--- src/rtl/clause_terminal_pkg.sv ---
// Shared encodings for the clause-array terminal logic.
// Free-literal counts saturate at FLC_MANY; 2'd3 is illegal and treated like FLC_MANY.
package clause_terminal_pkg;

  localparam logic [1:0] FLC_NONE = 2'd0;
  localparam logic [1:0] FLC_ONE  = 2'd1;
  localparam logic [1:0] FLC_MANY = 2'd2;

endpackage : clause_terminal_pkg

--- src/rtl/clause_terminal.sv ---
// Terminal cell of one clause row: folds the literal-chain summaries into
// registered satisfied/implication/conflict/level drives back into the chain.
module clause_terminal
  import clause_terminal_pkg::*;
#(
  parameter int WIDTH_LVL   = 16,
  parameter int WIDTH_C_LEN = 4
) (
  input  logic                   clk,
  input  logic                   rst,
  input  logic                   csat_i,
  output logic                   csat_drv_o,
  input  logic [1:0]             freelitcnt_i,
  input  logic [WIDTH_C_LEN-1:0] clause_len_i,
  output logic                   imp_drv_o,
  input  logic                   conflict_c_i,
  input  logic                   all_lit_false_i,
  output logic                   conflict_c_drv_o,
  input  logic [WIDTH_LVL-1:0]   cmax_lvl_i,
  output logic [WIDTH_LVL-1:0]   cmax_lvl_o,
  input  logic [31:0]            debug_cid_i
);

  logic                 w_valid;
  logic                 w_csat_d;
  logic                 w_imp_d;
  logic                 w_conf_d;
  logic [WIDTH_LVL-1:0] w_lvl_d;

  logic                 r_csat;
  logic                 r_imp;
  logic                 r_conf;
  logic [WIDTH_LVL-1:0] r_lvl;

  // The clause id only labels the row for debugging; it never affects the logic.
  logic w_unused_debug;
  assign w_unused_debug = ^debug_cid_i;

  // Satisfaction masks both implication and conflict, so they stay exclusive.
  always_comb begin
    w_valid  = (clause_len_i != '0);
    w_csat_d = csat_i & w_valid;
    w_imp_d  = w_valid & ~csat_i & (freelitcnt_i == FLC_ONE);
    w_conf_d = w_valid & ~csat_i & conflict_c_i & all_lit_false_i
             & (freelitcnt_i == FLC_NONE);
    w_lvl_d  = '0;
    if (w_imp_d || w_conf_d) begin
      w_lvl_d = cmax_lvl_i;
    end
  end

  // Single register stage breaks the combinational loop through the literal chain.
  always_ff @(posedge clk or negedge rst) begin
    if (!rst) begin
      r_csat <= 1'b0;
      r_imp  <= 1'b0;
      r_conf <= 1'b0;
      r_lvl  <= '0;
    end else begin
      r_csat <= w_csat_d;
      r_imp  <= w_imp_d;
      r_conf <= w_conf_d;
      r_lvl  <= w_lvl_d;
    end
  end

  assign csat_drv_o       = r_csat;
  assign imp_drv_o        = r_imp;
  assign conflict_c_drv_o = r_conf;
  assign cmax_lvl_o       = r_lvl;

endmodule : clause_terminal

--- config.mk ---
export PLATFORM = ihp-sg13g2
export DESIGN_NAME = clause_terminal
export DESIGN_NICKNAME = d
export VERILOG_FILES = /design/src/rtl/clause_terminal_pkg.sv /design/src/rtl/clause_terminal.sv
export SDC_FILE = /design/constraint.sdc
export NUM_CORES = 1
export LEC_CHECK = 0
export ABC_AREA = 1
export BUFFER_PORTS_ARGS = -buffer_cell sg13g2_buf_2
export CAP_MARGIN = 5
export CORE_AREA = 18 18 81 84
export CTS_CLUSTER_DIAMETER = 200
export CTS_CLUSTER_SIZE = 8
export DETAILED_ROUTE_END_ITERATION = 12
export DIE_AREA = 0 0 99 102
export GPL_TIMING_DRIVEN = 0
export PLACE_DENSITY = 0.78
export SLEW_MARGIN = 20
export SYNTH_ARGS = -nofsm -noshare
export SYNTH_HDL_FRONTEND = slang
export SYNTH_SLANG_ARGS = --single-unit
--- constraint.sdc ---
create_clock -name clk -period 1 [get_ports clk]
set_input_delay 0.15 -clock clk [delete_from_list [all_inputs] [get_ports clk]]
set_output_delay 0.15 -clock clk [all_outputs]
set_load 0.005 [all_outputs]
==> run_results.csv <==
group,metric,value,unit
power_and_ir_drop,power.density_cell_area,794,mW/mm^2
timing,relSlewSlack,90.2,%
critical_path,crit_required,1.07,ns
floorplan,io-pin-count,78,
clock_tree,cts-root-to-sink-buffers,2,
placed_design,dp_cells,101,
detailed_routing,drt_pass1_iterations,4,
clock_tree,clock_tree_from_tritoncts,"done",
floorplan,start_util,32.6,%
global_routing,first_global_vias,510,
outcome,result_of_the_run,"finished clean",
finish,num-fill-cells,248,
finish,fin_util,44.8,%
finish,fin_area,0.00179,mm^2
critical_path,worst-setup-path-type,"primary input to flip-flop",
synth,syn_nets,111,
power_and_ir_drop,intPower,0.00123,W
clock_tree,post-cts-setup-buffers,0,
clock_tree,cts_hold_buf,0,
detailed_routing,wl_metal3,988,um
clock_tree,number_of_cts_inserted_buffers,5,
critical_path,critical_path_start_type,"primary input",
clock_tree,cts-root-buf,"sg13g2_buf_2",
detailed_routing,route.detailed.drc,0,
placed_design,gp_congestion,0.499,
synth,yosysWarningCount,1,
critical_path,timing.critical_path.fanout_max,8,
placed_design,detailed_place_hpwl,2.25,mm
power_and_ir_drop,sequentialPowerShare,73.9,%
floorplan,fp.coreArea,0.00401,mm^2
floorplan,tap-cell-count,0,
finish,layout-drive-gt1-share,63.6,%
timing,max_fanout_violation_count,0,
synth,ys_ff_latch,19,
global_routing,first_pass_grt_wire_length,3.87,mm
finish,finalNetCount,167,
detailed_routing,wl_per_cell,25.0,um
detailed_routing,route.antenna.remaining_nets,0,
power_and_ir_drop,peakVddDrop,2790,uV
synth,postSynthCellCount,52,
placed_design,buffer_ports.inserted,45,
placed_design,post_dp_cell_area,0.00174,mm^2
global_routing,grt_antenna_before_repair,0,
clock_tree,cts.htree.levels,2,
global_routing,globalRoutemetal2Util,11.3,%
detailed_routing,detail_route.wirelength,2.68,mm
floorplan,floorplan.rows,17,
floorplan,die_width,99,um
global_routing,grt_max_degree,9,
placed_design,pre_cts_ws,-0.0492,ns
job,max-cap-violations,0,
synth,syn_area_per_cell,25.1,um^2
power_and_ir_drop,power.switching,0.000198,W
finish,most_common_library_cell_in_the_layout_ignoring_fill_and_taps,"sg13g2_buf_2",
finish,antenna_diode_count,0,
global_routing,grt_remaining_overflow,0,
power_and_ir_drop,p_leak,149,nW
finish,layout-area-overhead-vs-synth,37.4,%
timing,rsz0062_at_grt,"no",
detailed_routing,vias_per_cell,4.48,
detailed_routing,detail_route.iter0.violations,14,
global_routing,global_route.usage.total,3.95,%
timing,hold_viol,0,
power_and_ir_drop,power.switching_fraction,13.9,%
critical_path,crit_arrival,0.91,ns
timing,final_period_minus_worst_setup_slack,0.847,ns
detailed_routing,wl_metal4,36,um
global_routing,grtUsagemetal3,5.13,%
min_path,timing.hold.worst.class,"primary input to flip-flop",
finish,final_cells,107,
clock_tree,worst_setup_hold_path_clk_slew,0.06,ns
synth,synth_cell_type_count,14,
synth,share_of_the_yosys_chip_area_belonging_to_registers,71.3,%
timing,report.final.slew_viol_count,0,
global_routing,gr_layer_usage_metal4,0,%
timing,tightestPinTransition,0.245,ns
detailed_routing,detailroute.via_count,479,
timing,layout_worst_path_cycle_share,84.7,%
clock_tree,clock_sinks,19,
clock_tree,post_cts.resized_instances,0,
timing,timing.fmax,1.18,GHz
floorplan,design.die.area,0.0101,mm^2
synth,synth.cell_area,0.00131,mm^2
global_routing,busiest_layer,"Metal2",
timing,final.setup.worst_slack,0.153,ns
power_and_ir_drop,comb_power_share,8.3,%
timing,finalSetupViolations,0,
finish,final_cell_mix,"50 x sg13g2_buf_2, 19 x sg13g2_dfrbpq_1, 10 x sg13g2_nor2b_2, 8 x sg13g2_nor2b_1, 4 x sg13g2_buf_1",
power_and_ir_drop,clock_network_fraction_of_total_power,17.8,%
detailed_routing,routedLengthmetal2,1.66,mm
floorplan,die_h,102,um
critical_path,crit_path_end_kind,"flip-flop",
[sequential cells by signal (all words and copies together), names as in the netlist]
name              flops
conflict_c_drv_o      1
cmax_lvl_o           16
imp_drv_o             1
csat_drv_o            1
[power by group through the flow]
stage | registers, W | clock network (W) | logic (W)
final | 0.00105 | 0.000253 | 0.000118
after global routing | 0.00105 | 0.000300 | 0.000129
after CTS | 0.00105 | 0.000274 | 0.000121
after detailed placement | 0.00107 | 0 | 0.000120
after global placement | 0.00107 | 0 | 0.000113
after floorplan | 0.00107 | 0 | 0.0000478
[worst max-delay path: stages]
cell and delay (ns):
sg13g2_buf_2 0.06, sg13g2_nor2_2 0.07, sg13g2_a21oi_2 0.08, sg13g2_o21ai_1 0.05, sg13g2_buf_4 0.14, sg13g2_buf_16 0.08
sg13g2_buf_1 0.22, sg13g2_nor2b_2 0.06
[layout make-up]
type                       count  area, um^2  share of cell area (%)
inverter                       4        29.0                    1.62
clock inverter                 1        5.44                   0.303
sequential                    19         931                    51.9
buffer                         2        59.9                    3.34
multi-input combinational     27         287                    16.0
timing repair buffer          49         437                    24.4
clock buffer                   5        45.4                    2.53
[routing by layer]
layer / share of wire (%) / vias to the layer above
Metal3: 37 / 6
Metal1: - / 283
Metal4: 1.3 / 0
Metal5: 0 / -
Metal2: 62 / 190
[through the flow]
step	total power, W	hold slack (ns)	TNS (ns)
2_1_floorplan	0.00112	0.229	0
3_3_place_gp	0.00118	0.303	0
3_5_place_dp	0.00119	0.303	-0.323
4_1_cts	0.00145	0.0931	0
5_1_grt	0.00148	0.0754	0
6_report	0.00142	0.109	0
[path summary, 6_finish.rpt]
kind	startpoint	end	slack [ns]	depth (start not counted)
worst max-delay path	clause_len_i[2]	cmax_lvl_o[13]$_DFF_PN0_	0.15	8
worst min-delay path	cmax_lvl_i[0]	cmax_lvl_o[0]$_DFF_PN0_	0.11	2
max in group asynchronous	rst	cmax_lvl_o[10]$_DFF_PN0_	0.45	3
min in group asynchronous	rst	cmax_lvl_o[9]$_DFF_PN0_	0.26	2
[cell usage after synthesis, drive strengths merged]
master,count,area share (%)
nor2b,18,15
nand2,2,1.1
inv,4,2.2
nor2,4,3.1
a21oi,2,1.8
dfrbpq,19,71
buf,2,4.6
o21ai,1,0.69
[kinds of logic (layout without fill, tap and decap cells)]
logic type,count (synthesis),after routing,share of synthesized area (%)
simple gates,24,24,19.4
flops,19,19,71.3
buf+inv,6,61,6.81
compound gates,3,3,2.50
Power figures use the tool's default switching activity.
